--- src/rtl/moore_seq_pkg.sv ---
// moore_seq_pkg: shared defaults, mode constants and pattern helper for
// the moore_seq_fsm sequence detector. No ports (package).
package moore_seq_pkg;

    localparam int W_DEF = 2;
    localparam int DEPTH_DEF = 3;
    localparam logic [5:0] PATTERN_DEF = 6'b11_00_01;

    localparam int MODE_RESTART = 0;
    localparam int MODE_STICKY = 1;

    // Widest pattern / symbol the helper can slice.
    localparam int PAT_MAX = 256;
    localparam int SYM_MAX = 32;

    // Symbol k of a packed pattern of w-bit symbols; symbol 0 is the LSBs.
    function automatic logic [SYM_MAX-1:0] sym(
        input logic [PAT_MAX-1:0] pattern,
        input int k,
        input int w = W_DEF
    );
        logic [PAT_MAX-1:0] sh;
        logic [SYM_MAX-1:0] m;
        sh = pattern >> (k * w);
        m = '0;
        for (int i = 0; i < SYM_MAX; i++) begin
            if (i < w) m[i] = 1'b1;
        end
        return sh[SYM_MAX-1:0] & m;
    endfunction

endpackage

--- src/rtl/moore_seq_fsm_if.sv ---
// moore_seq_fsm_if: bundle between switch bank and detector.
// master drives sw_in/ctrl_in/clr; slave (detector) drives state/out/match_cnt.
interface moore_seq_fsm_if
    import moore_seq_pkg::*;
#(
    parameter int W = W_DEF,
    parameter int DEPTH = DEPTH_DEF
);
    localparam int SW = $clog2(DEPTH + 1);

    logic [W-1:0]  sw_in;
    logic          ctrl_in;
    logic          clr;
    logic [SW-1:0] state;
    logic          out;
    logic [7:0]    match_cnt;

    modport master (
        output sw_in, ctrl_in, clr,
        input  state, out, match_cnt
    );

    modport slave (
        input  sw_in, ctrl_in, clr,
        output state, out, match_cnt
    );

endinterface

--- src/rtl/moore_seq_sat_cnt.sv ---
// moore_seq_sat_cnt: 8-bit counter, +1 per inc cycle, sticks at 8'hFF.
// Ports: clk, reset (sync, active-high), inc, cnt[7:0].
module moore_seq_sat_cnt (
    input  logic       clk,
    input  logic       reset,
    input  logic       inc,
    output logic [7:0] cnt
);

    always_ff @(posedge clk) begin
        if (reset) begin
            cnt <= 8'h00;
        end else if (inc && (cnt != 8'hFF)) begin
            cnt <= cnt + 8'h01;
        end
    end

endmodule

--- src/rtl/moore_seq_fsm.sv ---
// moore_seq_fsm: enable-gated Moore detector for a DEPTH-symbol pattern.
// Ports: clk, reset (sync, active-high), bus (moore_seq_fsm_if.slave).
// Optional MOORE_SEQ_MATCH_CNT_EN adds the saturating match counter.
module moore_seq_fsm
    import moore_seq_pkg::*;
#(
    parameter int W = W_DEF,
    parameter int DEPTH = DEPTH_DEF,
    parameter logic [DEPTH*W-1:0] PATTERN = PATTERN_DEF,
    parameter int MODE = MODE_RESTART
) (
    input  logic clk,
    input  logic reset,
    moore_seq_fsm_if.slave bus
);

    localparam int SW = $clog2(DEPTH + 1);
    localparam logic [SW-1:0] S_ACC = SW'(DEPTH);
    localparam logic [SW-1:0] S_ONE = SW'(1);

    logic [W-1:0]  syms [DEPTH];
    logic [W-1:0]  cur_sym;
    logic [SW-1:0] st;
    logic [SW-1:0] nxt;
    logic          out_q;

    for (genvar g = 0; g < DEPTH; g++) begin : g_sym
        assign syms[g] = W'(sym(PAT_MAX'(PATTERN), g, W));
    end

    // Symbol expected in the current state (only meaningful below DEPTH).
    always_comb begin
        cur_sym = '0;
        for (int k = 0; k < DEPTH; k++) begin
            if (st == SW'(k)) cur_sym = syms[k];
        end
    end

    // Simple fallback: on a miss only a fresh symbol 0 is kept as progress.
    always_comb begin
        nxt = st;
        if (st < S_ACC) begin
            if (bus.sw_in == cur_sym) begin
                nxt = st + S_ONE;
            end else if (bus.sw_in == syms[0]) begin
                nxt = S_ONE;
            end else begin
                nxt = '0;
            end
        end else if (st == S_ACC) begin
            if (MODE == MODE_STICKY) begin
                nxt = S_ACC;
            end else if (bus.sw_in == syms[0]) begin
                nxt = S_ONE;
            end else begin
                nxt = '0;
            end
        end else begin
            nxt = '0;
        end
    end

    always_ff @(posedge clk) begin
        if (reset) begin
            st    <= '0;
            out_q <= 1'b0;
        end else if (bus.clr) begin
            st    <= '0;
            out_q <= 1'b0;
        end else if (bus.ctrl_in) begin
            st    <= nxt;
            out_q <= (nxt == S_ACC);
        end
    end

    assign bus.state = st;
    assign bus.out   = out_q;

`ifdef MOORE_SEQ_MATCH_CNT_EN
    logic inc;

    // Sticky holds in MODE_STICKY re-enter DEPTH without a new match.
    assign inc = bus.ctrl_in && !bus.clr && (nxt == S_ACC)
               && ((st != S_ACC) || (MODE == MODE_RESTART));

    moore_seq_sat_cnt u_cnt (
        .clk   (clk),
        .reset (reset),
        .inc   (inc),
        .cnt   (bus.match_cnt)
    );
`else
    assign bus.match_cnt = 8'h00;
`endif

endmodule

--- src/flat_wrapper.sv ---
// flat-port wrapper written by rule: the top's interface ports become plain ports
module moore_seq_fsm_flat import moore_seq_pkg::*;
#(
    parameter int W = W_DEF,
    parameter int DEPTH = DEPTH_DEF,
    parameter logic [DEPTH*W-1:0] PATTERN = PATTERN_DEF,
    parameter int MODE = MODE_RESTART
)
  (clk, reset, bus_sw_in, bus_ctrl_in, bus_clr, bus_state, bus_out, bus_match_cnt);
  moore_seq_fsm_if #(.W(W), .DEPTH(DEPTH)) bus_i ();
  input  logic clk;
  input  logic reset;
  input wire logic [$bits(bus_i.sw_in)-1:0] bus_sw_in;
  input wire logic [$bits(bus_i.ctrl_in)-1:0] bus_ctrl_in;
  input wire logic [$bits(bus_i.clr)-1:0] bus_clr;
  output wire logic [$bits(bus_i.state)-1:0] bus_state;
  output wire logic [$bits(bus_i.out)-1:0] bus_out;
  output wire logic [$bits(bus_i.match_cnt)-1:0] bus_match_cnt;
  assign bus_i.sw_in = bus_sw_in;
  assign bus_i.ctrl_in = bus_ctrl_in;
  assign bus_i.clr = bus_clr;
  assign bus_state = bus_i.state;
  assign bus_out = bus_i.out;
  assign bus_match_cnt = bus_i.match_cnt;
  moore_seq_fsm #(.W(W), .DEPTH(DEPTH), .PATTERN(PATTERN), .MODE(MODE)) u_core (.clk(clk), .reset(reset), .bus(bus_i));
endmodule
--- config.mk ---
export PLATFORM = asap7
export DESIGN_NAME = moore_seq_fsm_flat
export DESIGN_NICKNAME = d
export VERILOG_FILES = /design/src/rtl/moore_seq_pkg.sv /design/src/rtl/moore_seq_fsm_if.sv /design/src/rtl/moore_seq_sat_cnt.sv /design/src/rtl/moore_seq_fsm.sv /design/src/flat_wrapper.sv
export SDC_FILE = /design/constraint.sdc
export NUM_CORES = 1
export LEC_CHECK = 0
export BUFFER_PORTS_ARGS = -buffer_cell BUFx2_ASAP7_75t_R
export CORE_AREA = 3 3 7.1 7.3
export CORNER = BC
export CTS_BUF_LIST = BUFx4_ASAP7_75t_R
export DETAILED_ROUTE_END_ITERATION = 10
export DIE_AREA = 0 0 10.1 10.3
export SETUP_SLACK_MARGIN = 20.0
export SLEW_MARGIN = 10
export SYNTH_ARGS = -nofsm -noshare
export SYNTH_HDL_FRONTEND = slang
export SYNTH_SLANG_ARGS = --single-unit
--- constraint.sdc ---
# times in ps, capacitances in fF
create_clock -name clk -period 100 [get_ports clk]
set_input_delay 25 -clock clk [delete_from_list [all_inputs] [get_ports clk]]
set_output_delay 25 -clock clk [all_outputs]
set_load 2 [all_outputs]
# [After elaboration in Yosys (flattened, before gate mapping)]
# Index checks and enable logic that the tools add are counted.
[op_classes] add_sub_neg=1 n_lt_le_gt_ge=1 eq_ne=6 n_mux=7 n_reduce_logical=2
[ops] operator="2-bit equality test (second input constant)" count=3
[ops] operator="2-bit 2-to-1 mux" count=3
[ops] operator="2-bit by 1-bit equality test with 1-bit output (second input constant)" count=2
[ops] operator="1-bit 2-to-1 mux" count=4
[ops] operator="2-bit by 1-bit adder with 2-bit output (second input constant)" count=1
[ops] operator="2-bit equality test" count=1
[ops] operator="2-bit logical NOT" count=1
[ops] operator="2-bit < comparator (second input constant)" count=1
[ops] operator="2-bit OR reduction" count=1
[totals] ff_bits=3 inputBits=6 out_inout_bits=11

# [Depth between registers and ports, before layout]
# Gate-level depths: netlist of the first run.
[depth] ltp_word=8 mapped_depth=4 ltp_nobuf=4

# [Least setup slack after synthesis of the first run]
# Ideal clock, no wire load.
[synth_timing] path_kind="reg2reg" from="register u_core.st[0] (netlist: u_core.bus.state[0])" to="register u_core.out_q (netlist: u_core.bus.out)" t_arrival_ps=97.0 path_slack_ps=-12.2 stages_incl_launch_ff=4 period_less_slack_ps=112.2 cell_sequence="DFFHQNx1 AND3x1 AO21x1 OA211x2"
[synth_via] elab_chain_cells=8
[synth_lines] item="from (decl)" line_no="moore_seq_fsm.sv:23" rtl="logic [SW-1:0] st;"
[synth_lines] item="from (signal assigned)" line_no="moore_seq_fsm.sv:71" rtl="st <= nxt;"
[synth_lines] item="2-bit logical NOT" line_no="moore_seq_fsm.sv:35" rtl="if (st == SW'(k)) cur_sym = syms[k];"
[synth_lines] item="1-bit 2-to-1 mux (2 in series)" line_no="moore_seq_fsm.sv:35"
[synth_lines] item="2-bit 2-to-1 mux" line_no="moore_seq_fsm.sv:35"
[synth_lines] item="2-bit equality test" line_no="moore_seq_fsm.sv:43" rtl="if (bus.sw_in == cur_sym) begin"
[synth_lines] item="2-bit 2-to-1 mux" line_no="moore_seq_fsm.sv:43"
[synth_lines] item="2-bit 2-to-1 mux (*)" line_no="moore_seq_fsm.sv:42" rtl="if (st < S_ACC) begin"
[synth_lines] item="2-bit equality test (*)" line_no="moore_seq_fsm.sv:72" rtl="out_q <= (nxt == S_ACC);"
[synth_lines] item="to (signal assigned)" line_no="moore_seq_fsm.sv:72"
[synth_lines] item="to (decl)" line_no="moore_seq_fsm.sv:25" rtl="logic out_q;"
# Every way passes the cells marked *; elsewhere a longest branch is shown, timed or not.
# A chain may end at the register's enable or synchronous reset.

# [Final worst setup path of the first run]
[layout_timing] from="register u_core.st[0] (netlist: u_core.bus.state[0])" to="output port bus_state[0]"
[layout_lines] item="to (decl)" line_no="flat_wrapper.sv:16" rtl="output wire logic [$bits(bus_i.state)-1:0] bus_state;"
# No word-level cell between the ends.

==> results of run 1 <==
## layout make-up
class	count	area, um2	share of cell area
multi-input combinational	12	1.17	0.233
sequential	3	0.875	0.175
timing repair buffer	13	1.12	0.224
clock buffer	4	0.408	0.0816
tie	8	0.350	0.0700
tap	30	0.875	0.175
inverter	4	0.204	0.0408
## state kept, by name, indices dropped and copies added (netlist names)
register	cells
u_core.bus.out	1
u_core.bus.state	2
## per-layer routing
metal | global-route usage | vias to the layer above | part of all wire
M2 | 0.0174 | 121 | 0.27
M5 | 0.00798 | 0 | 0.069
M1 | - | 105 | -
M3 | 0.0145 | 22 | 0.31
M7 | 0 | - | 0
M6 | 0 | 0 | 0
M4 | 0.0310 | 10 | 0.33
## report_power, final
part	internal [mW]	switching, mW
logic	0.0100	0.0136
clock network	0.0943	0.0251
registers	0.0467	0.000382
## worst max-delay path, cell delays in order, from the launching register on
cell	delay (ps)
DFFHQNx1	41
INVx2	11
BUFx6f	14
## metrics by stage
step	setup slack [ps]	cell area (um2)	hold WS, ps	util
floorplan	-11.4	3.18	33.9	-
global placement	-11.7	4.14	48.8	0.252
detailed placement	-12.6	4.14	48.6	0.252
CTS	-24.5	5.00	13.8	0.305
global route	-27.4	5.00	14.6	0.305
finish	-24.2	5.00	14.3	0.305
## worst min path at each step
| stage | from | end | cells past startpoint |
|---|---|---|---|
| after global placement | bus_clr | u_core.bus.state[1] | 3 |
| after detailed placement | bus_clr | u_core.bus.state[0] | 3 |
| final | bus_clr | u_core.bus.state[0] | 3 |
| after global routing | bus_clr | u_core.bus.state[0] | 3 |
| after floorplan | bus_clr | u_core.bus.state[0] | 2 |
| after CTS | bus_clr | u_core.bus.state[0] | 3 |
## synthesized netlist by cell type
| cell type | n |
|---|---|
| AND3x1 | 2 |
| OA211x2 | 1 |
| OAI21x1 | 1 |
| AND4x1 | 1 |
| DFFHQNx1 | 3 |
| BUFx2 | 8 |
| AO21x1 | 1 |
| NOR2x1 | 3 |
| INVx2 | 2 |
| OA21x2 | 3 |
| INVx1 | 2 |
| TIELOx1 | 1 |
## timing repair
action                                  4_1_cts  5_1_grt
endpoints found under the setup margin        6        6
setup buffers                                 4        0
pin swaps                                     0        0
gates resized for setup                       4        0
## cell families (layout without fill, tap and decap cells)
family | count (synthesis) | count (layout) | synth area share
flops | 3 | 3 | 0.305
compound gates | 6 | 6 | 0.218
buf+inv | 12 | 21 | 0.274
simple gates | 6 | 6 | 0.188
other cells | 1 | 8 | 0.0152
==> flow_summary.toml, run 1 <==
[floorplanning]
die_w_um = 10.1
core_um2 = 16.4
die-area_um2 = 104
rows = 15
die_h_um = 10.3
pin_count = 17
initial_core_util = 0.175

[final_layout]
fin_cells = 74
drive_gt1_frac = 0.523
antenna_cells = 0
mostFrequentLayoutCells = "TIELOx1 (8), BUFx3 (7), BUFx2 (5)"
nNetsFinal = 51
layout_commonest_cell = "TIELOx1"
fillerInstances = 101
area_delta_synth_final_pct = 74.1

[detailed_routing]
wl_m3_um = 32
post_drt_wl_per_cell_um = 1.38
vias_per_cell = 3.49
finalWirelength_um = 102
drc = 0
dr_wl_m4_um = 34
wl_m2_um = 28
ant_nets = 0
drt-initial-drc-count = 15
first_pass_iters = 2
num_vias = 258

[power]
power.density_mw_per_mm2 = 38000
p_leak_nw = 2.90
ir_drop_mv = 7.23
p_total_mw = 0.190

[global_route]
grt_overflow = 0
grt_pass1_wl_um = 142
grt_util_all_layers = 0.0134
grt_max_degree = 6
grt_pass1_vias = 253

[logic_synthesis]
synthCells = 28
seq_area_frac_synth = 0.305
synth_cell_types = 12
synth_area_leaders = "DFFHQNx1 (30%), BUFx2 (20%), OA21x2 (11%)"
synth_warnings = 1
synth.avg_cell_area_um2 = 0.103
yosys.area.top_type = "DFFHQNx1"
synth.top_cell.area_share = 0.305
netlist_area_um2 = 2.87
synth_seq_cells = 3

[clocking]
clk_latency_ps = 33
clock-sinks = 3
cts_buffers = 3
cts_buffer_depth = 2
tritoncts = "built"
cts-htree-levels = 1
hold_buffers = 0
cts_root_buf = "BUFx4"
path_clk_slew_ps = 8

[critical_path]
reg2reg_depth = 4
worstReg2RegStart = "u_core.bus.state[0]"
worst-setup-path-type = "reg2out"
crit_required_ps = 75
start_kind = "register"
endpoint = "bus_state[0]"
cp_max_fo = 3
arrival_ps = 99
crit_start = "u_core.bus.state[0]"
r2r-end = "u_core.bus.out"
endpoint_kind = "output pin"
r2r_slack_ps = -18

[status]
violations = "negative setup slack"
status = "finished with violations"

[timing]
finalSetupViolations = 6
clock_skew_ps = 0.527
slew_viol_final = 0
finalCriticalPeriod_ps = 124
worstMarginPinSlew_ps = 22.8
fin_setup_tns_ps = -106
relSlewSlack = 0.929
max_clock_freq_ghz = 8.05
setup_ws_ps = -24.2
finalHoldViolCount = 0
fin_crit_sh = 1.24
grt_setup_unrepaired = "true"

[job]
cap_violations = 0

[place]
dp_hpwl_um = 87.1
dpl.cell_count = 66
place.port_buffers = 8
gp_congestion = 0.459

[hold_path]
hold_class = "in2reg"
Note: power is estimated with default switching activity, not from simulation.
==> run 2: changes to the inputs <==
- CELL_PAD_IN_SITES_DETAIL_PLACEMENT: unset -> 0
- CELL_PAD_IN_SITES_GLOBAL_PLACEMENT: unset -> 1
- PLACE_DENSITY_LB_ADDON: unset -> 0.1
==> run 2 against run 1 <==
Compared with the run above:
- the run still ends with negative setup slack unresolved
- via count fell by 0.78%
- clock skew fell by 0.054 ps
- wire length fell by 2.0%
- power fell by 0.30%
- sequential share of layout area fell by 0.10 points
- combinational power fell by 2%
- largest cell class unchanged
- highest routed layer unchanged
==> flow_summary.toml, run 2 (synthesis gave the netlist of run 1 again) <==
[place]
dp_hpwl_um = 85.8
place.port_buffers = 8
gp_congestion = 0.441
post-place-ws_ps = -11.7

[final_layout]
multiInputGateArea_um2 = 1.17
fillerInstances = 94
drive_gt1_frac = 0.533
nNetsFinal = 52
layout_commonest_cell = "BUFx3"
fin_util = 0.307
area_delta_synth_final_pct = 75.1
mostFrequentLayoutCells = "BUFx3 (9), TIELOx1 (8), BUFx2 (5)"
regArea_um2 = 0.875
antenna_cells = 0
largest_register_ffs = 2

[critical_path]
endpoint = "bus_state[0]"
crit_start = "u_core.bus.state[0]"
r2r_slack_ps = -20
start_kind = "register"
reg2reg_depth = 4
cp_max_fo = 2
worstReg2RegStart = "u_core.bus.state[0]"
endpoint_kind = "output pin"
arrival_ps = 98
crit_required_ps = 75
r2r-end = "u_core.bus.out"
worst-setup-path-type = "reg2out"

[floorplanning]
initial_core_util = 0.175
rows = 15
pin_count = 17
core_um2 = 16.4
die-area_um2 = 104
die_w_um = 10.1
die_h_um = 10.3

[clocking]
cts-htree-levels = 1
hold_buffers = 0
cts_root_buf = "BUFx4"
path_clk_slew_ps = 7
cts_buffers = 3
clock-sinks = 3
tritoncts = "built"
clk_latency_ps = 33
cts_buffer_depth = 2

[timing]
relSlewSlack = 0.925
slew_viol_final = 0
setup_ws_ps = -22.9
finalSetupViolations = 6
fin_crit_sh = 1.23
grt_setup_unrepaired = "true"
max_clock_freq_ghz = 8.14
finalHoldViolCount = 0
clock_skew_ps = 0.473
finalCriticalPeriod_ps = 123
worstMarginPinSlew_ps = 24.1
fin_setup_tns_ps = -111

[power]
ir_drop_mv = 6.34
p_leak_nw = 2.98
power.density_mw_per_mm2 = 37700
p_total_mw = 0.190

[detailed_routing]
ant_nets = 0
vias_per_cell = 3.41
num_vias = 256
drt-initial-drc-count = 4
drc = 0
post_drt_wl_per_cell_um = 1.33
first_pass_iters = 2
finalWirelength_um = 100

[hold_path]
hold_class = "in2reg"

[global_route]
grt_pass1_wl_um = 149
grt_overflow = 0
grt_max_degree = 6
grt_util_all_layers = 0.0132
grt_pass1_vias = 286

[status]
status = "finished with violations"
violations = "negative setup slack"

[job]
cap_violations = 0
run 2: power by group:
group          switching (mW)  internal [mW]
clock network          0.0251         0.0943
registers            0.000416         0.0467
logic                  0.0136        0.00950
total                  0.0391          0.150
run 2: worst max-delay path, cell delays in order (launching register included):
cell	delay, ps
DFFHQNx1	41
INVx2	9
BUFx3	14
run 2: worst min path at each step:
stage          slack (ps)  depth (start not counted)             endpoint  startpoint
3_5_place_dp           49                          3  u_core.bus.state[0]     bus_clr
3_3_place_gp           49                          3  u_core.bus.state[0]     bus_clr
5_1_grt                14                          3  u_core.bus.state[0]     bus_clr
6_report               13                          3  u_core.bus.state[0]     bus_clr
2_1_floorplan          34                          2  u_core.bus.state[0]     bus_clr
4_1_cts                13                          3  u_core.bus.state[0]     bus_clr
run 2: area by class of cell:
cell class                 count  area share
clock buffer                   4      0.0812
inverter                       4      0.0406
multi-input combinational     12       0.232
sequential                     3       0.174
tap                           30       0.174
tie                            8      0.0696
timing repair buffer          14       0.229
run 2: stage by stage:
step / cells / area (um2) / hold slack [ps]
detailed placement: 66 / 4.14 / 48.6
global placement: 66 / 4.14 / 48.7
CTS: 75 / 5.03 / 13.4
floorplan: 35 / 3.18 / 33.9
global route: 75 / 5.03 / 14.1
finish: 75 / 5.03 / 13.3
run 2: repair_timing:
action                                  CTS  global route
setup buffers                             5             0
endpoints found under the setup margin    6             6
pin swaps                                 2             0
gates resized for setup                   3             0
run 2: layer usage:
metal / wire length [um] / track usage / part of all wire / vias up
M7: 0 / 0 / 0 / -
M6: 0 / 0 / 0 / 0
M5: 23 / 0.0228 / 0.23 / 0
M4: 16 / 0.0114 / 0.16 / 17
M3: 36 / 0.0182 / 0.36 / 22
M2: 22 / 0.0157 / 0.22 / 110
M1: - / - / - / 107
==> run 3: changes to the inputs <==
--- a/config.mk
+++ b/config.mk
@@ -16,5 +16,6 @@
 export PLACE_DENSITY_LB_ADDON = 0.1
 export SETUP_SLACK_MARGIN = 20.0
-export SLEW_MARGIN = 10
+export SKIP_CTS_REPAIR_TIMING = 1
+export SLEW_MARGIN = 30
 export SYNTH_ARGS = -nofsm -noshare
 export SYNTH_HDL_FRONTEND = slang
==> constraint.sdc (replaced) <==
# times in ps, capacitances in fF
create_clock -name clk -period 100 [get_ports clk]
set_input_delay 0 -clock clk [delete_from_list [all_inputs] [get_ports clk]]
set_output_delay 0 -clock clk [all_outputs]
set_load 2 [all_outputs]
==> run 3 against run 2 <==
Compared with the run above:
- the run still ends with negative setup slack unresolved
- sequential cell count unchanged
- utilization up 0.98 points
- clock-buffer cell count unchanged
- combinational power up 21%
- register-to-register slack better by 12 ps
- clock power about the same
- setup slack better by 15 ps
- largest cell class is now buffers
==> flow_summary.toml, run 3 (synthesis gave the netlist of run 1 again) <==
[power]
ir_drop_mv = 6.75
power.density_mw_per_mm2 = 37400
p_leak_nw = 2.78

[floorplanning]
die_w_um = 10.1
die_h_um = 10.3
pin_count = 17
initial_core_util = 0.175
rows = 15
core_um2 = 16.4
die-area_um2 = 104

[critical_path]
endpoint_kind = "register"
start_kind = "register"
worstReg2RegStart = "u_core.bus.state[0]"
crit_required_ps = 124
slowest_delay_ps = 44
worst-setup-path-type = "reg2reg"
r2r-end = "u_core.bus.out"
reg2reg_depth = 3
cp_slowest_cell = "DFFHQNx1"
cp_max_fo = 3
worstPathCellList = "AND3x1, AO21x1, OA211x2"
arrival_ps = 132
r2r_slack_ps = -8

[clocking]
path_clk_slew_ps = 8
clk_latency_ps = 33
tritoncts = "built"
cts_root_buf = "BUFx4"
cts_buffers = 3
clock-sinks = 3
cts_buffer_depth = 2
cts-htree-levels = 1

[timing]
worstMarginPinSlew_ps = 31.1
grt_setup_unrepaired = "true"
finalSetupViolations = 5
slew_viol_final = 0
clock_skew_ps = 0.568
fin_setup_tns_ps = -29.8
fin_crit_sh = 1.08
setup_ws_ps = -8.09
finalCriticalPeriod_ps = 108
relSlewSlack = 0.903
finalHoldViolCount = 0
max_clock_freq_ghz = 9.25

[global_route]
grt_util_all_layers = 0.0117
grt_pass1_vias = 242
grt_max_degree = 6
grt_pass1_wl_um = 129
grt_overflow = 0

[detailed_routing]
drc = 0
post_drt_wl_per_cell_um = 1.31
vias_per_cell = 3.69
drt-initial-drc-count = 2
num_vias = 288
finalWirelength_um = 102
ant_nets = 0
wl_m3_um = 35
first_pass_iters = 4
dr_wl_m4_um = 13
wl_m2_um = 26

[hold_path]
hold_path_end = "u_core.bus.state[0]"
hold_class = "in2reg"
whs_path_depth = 4
min_from = "bus_sw_in[1]"

[final_layout]
antenna_cells = 0
layout_commonest_cell = "BUFx2"
largest_register_ffs = 2
drive_gt1_frac = 0.563
mostFrequentLayoutCells = "BUFx2 (12), TIELOx1 (8), BUFx3 (5)"
fin_util = 0.316
nNetsFinal = 55
area_delta_synth_final_pct = 80.7

[job]
cap_violations = 0

[status]
status = "finished with violations"
violations = "negative setup slack"

[place]
dp_hpwl_um = 86.4
gp_congestion = 0.439
place.port_buffers = 8
[run 3: cell count changes in the layout (fill, tap and decap cells not counted), sizes merged]
| cell | change |
|---|---|
| BUF | +3 |
[run 3: area by class of cell]
| class | count | area (um2) |
|---|---|---|
| Clock buffer | 4 | 0.408 |
| Fill cell | 106 | 11.2 |
| Inverter | 4 | 0.204 |
| Multi-Input combinational cell | 12 | 1.17 |
| Sequential cell | 3 | 0.875 |
| Tap cell | 30 | 0.875 |
| Tie cell | 8 | 0.350 |
| Timing Repair Buffer | 17 | 1.31 |
[run 3: per-stage QoR]
| step | setup slack, ps | cell area (um2) | instances | hold slack (ps) | total power [mW] |
|---|---|---|---|---|---|
| after floorplan | -11.4 | 3.18 | 35 | 8.90 | 0.0665 |
| after CTS | -9.26 | 4.55 | 70 | -12.2 | 0.187 |
| after global routing | -9.43 | 5.19 | 78 | 3.12 | 0.199 |
| final | -8.09 | 5.19 | 78 | 2.04 | 0.194 |
| after global placement | -13.2 | 4.14 | 66 | 23.0 | 0.0685 |
| after detailed placement | -12.2 | 4.14 | 66 | 22.8 | 0.0685 |
[run 3: metal layers]
metal / global-route usage / vias to the layer above
M1: - / 113
M2: 0.0124 / 129
M3: 0.0145 / 26
M4: 0.0114 / 18
M5: 0.0228 / 2
M6: 0 / 0
M7: 0 / -
[run 3: worst max path at each step]
stage | to | startpoint | slack (ps)
floorplan | u_core.bus.state[0] | u_core.bus.state[0] | -11
global placement | u_core.bus.out | u_core.bus.state[0] | -13
detailed placement | u_core.bus.out | u_core.bus.state[0] | -12
CTS | u_core.bus.out | u_core.bus.state[0] | -9
global route | u_core.bus.out | u_core.bus.state[0] | -9
finish | u_core.bus.out | u_core.bus.state[0] | -8
[run 3: worst max-delay path, delay by kind of cell, from the launching register on]
kind	cells	cell delay (ps)
AOI/OAI and AO/OA	2	32
and+or+nand+nor	1	22
DFF	1	44
[run 3: power by group]
part / leakage, nW / switching (mW) / internal, mW
logic: 1.99 / 0.0146 / 0.0132
registers: 0.493 / 0.000511 / 0.0467
clock network: 0.304 / 0.0246 / 0.0943
total: 2.78 / 0.0397 / 0.154
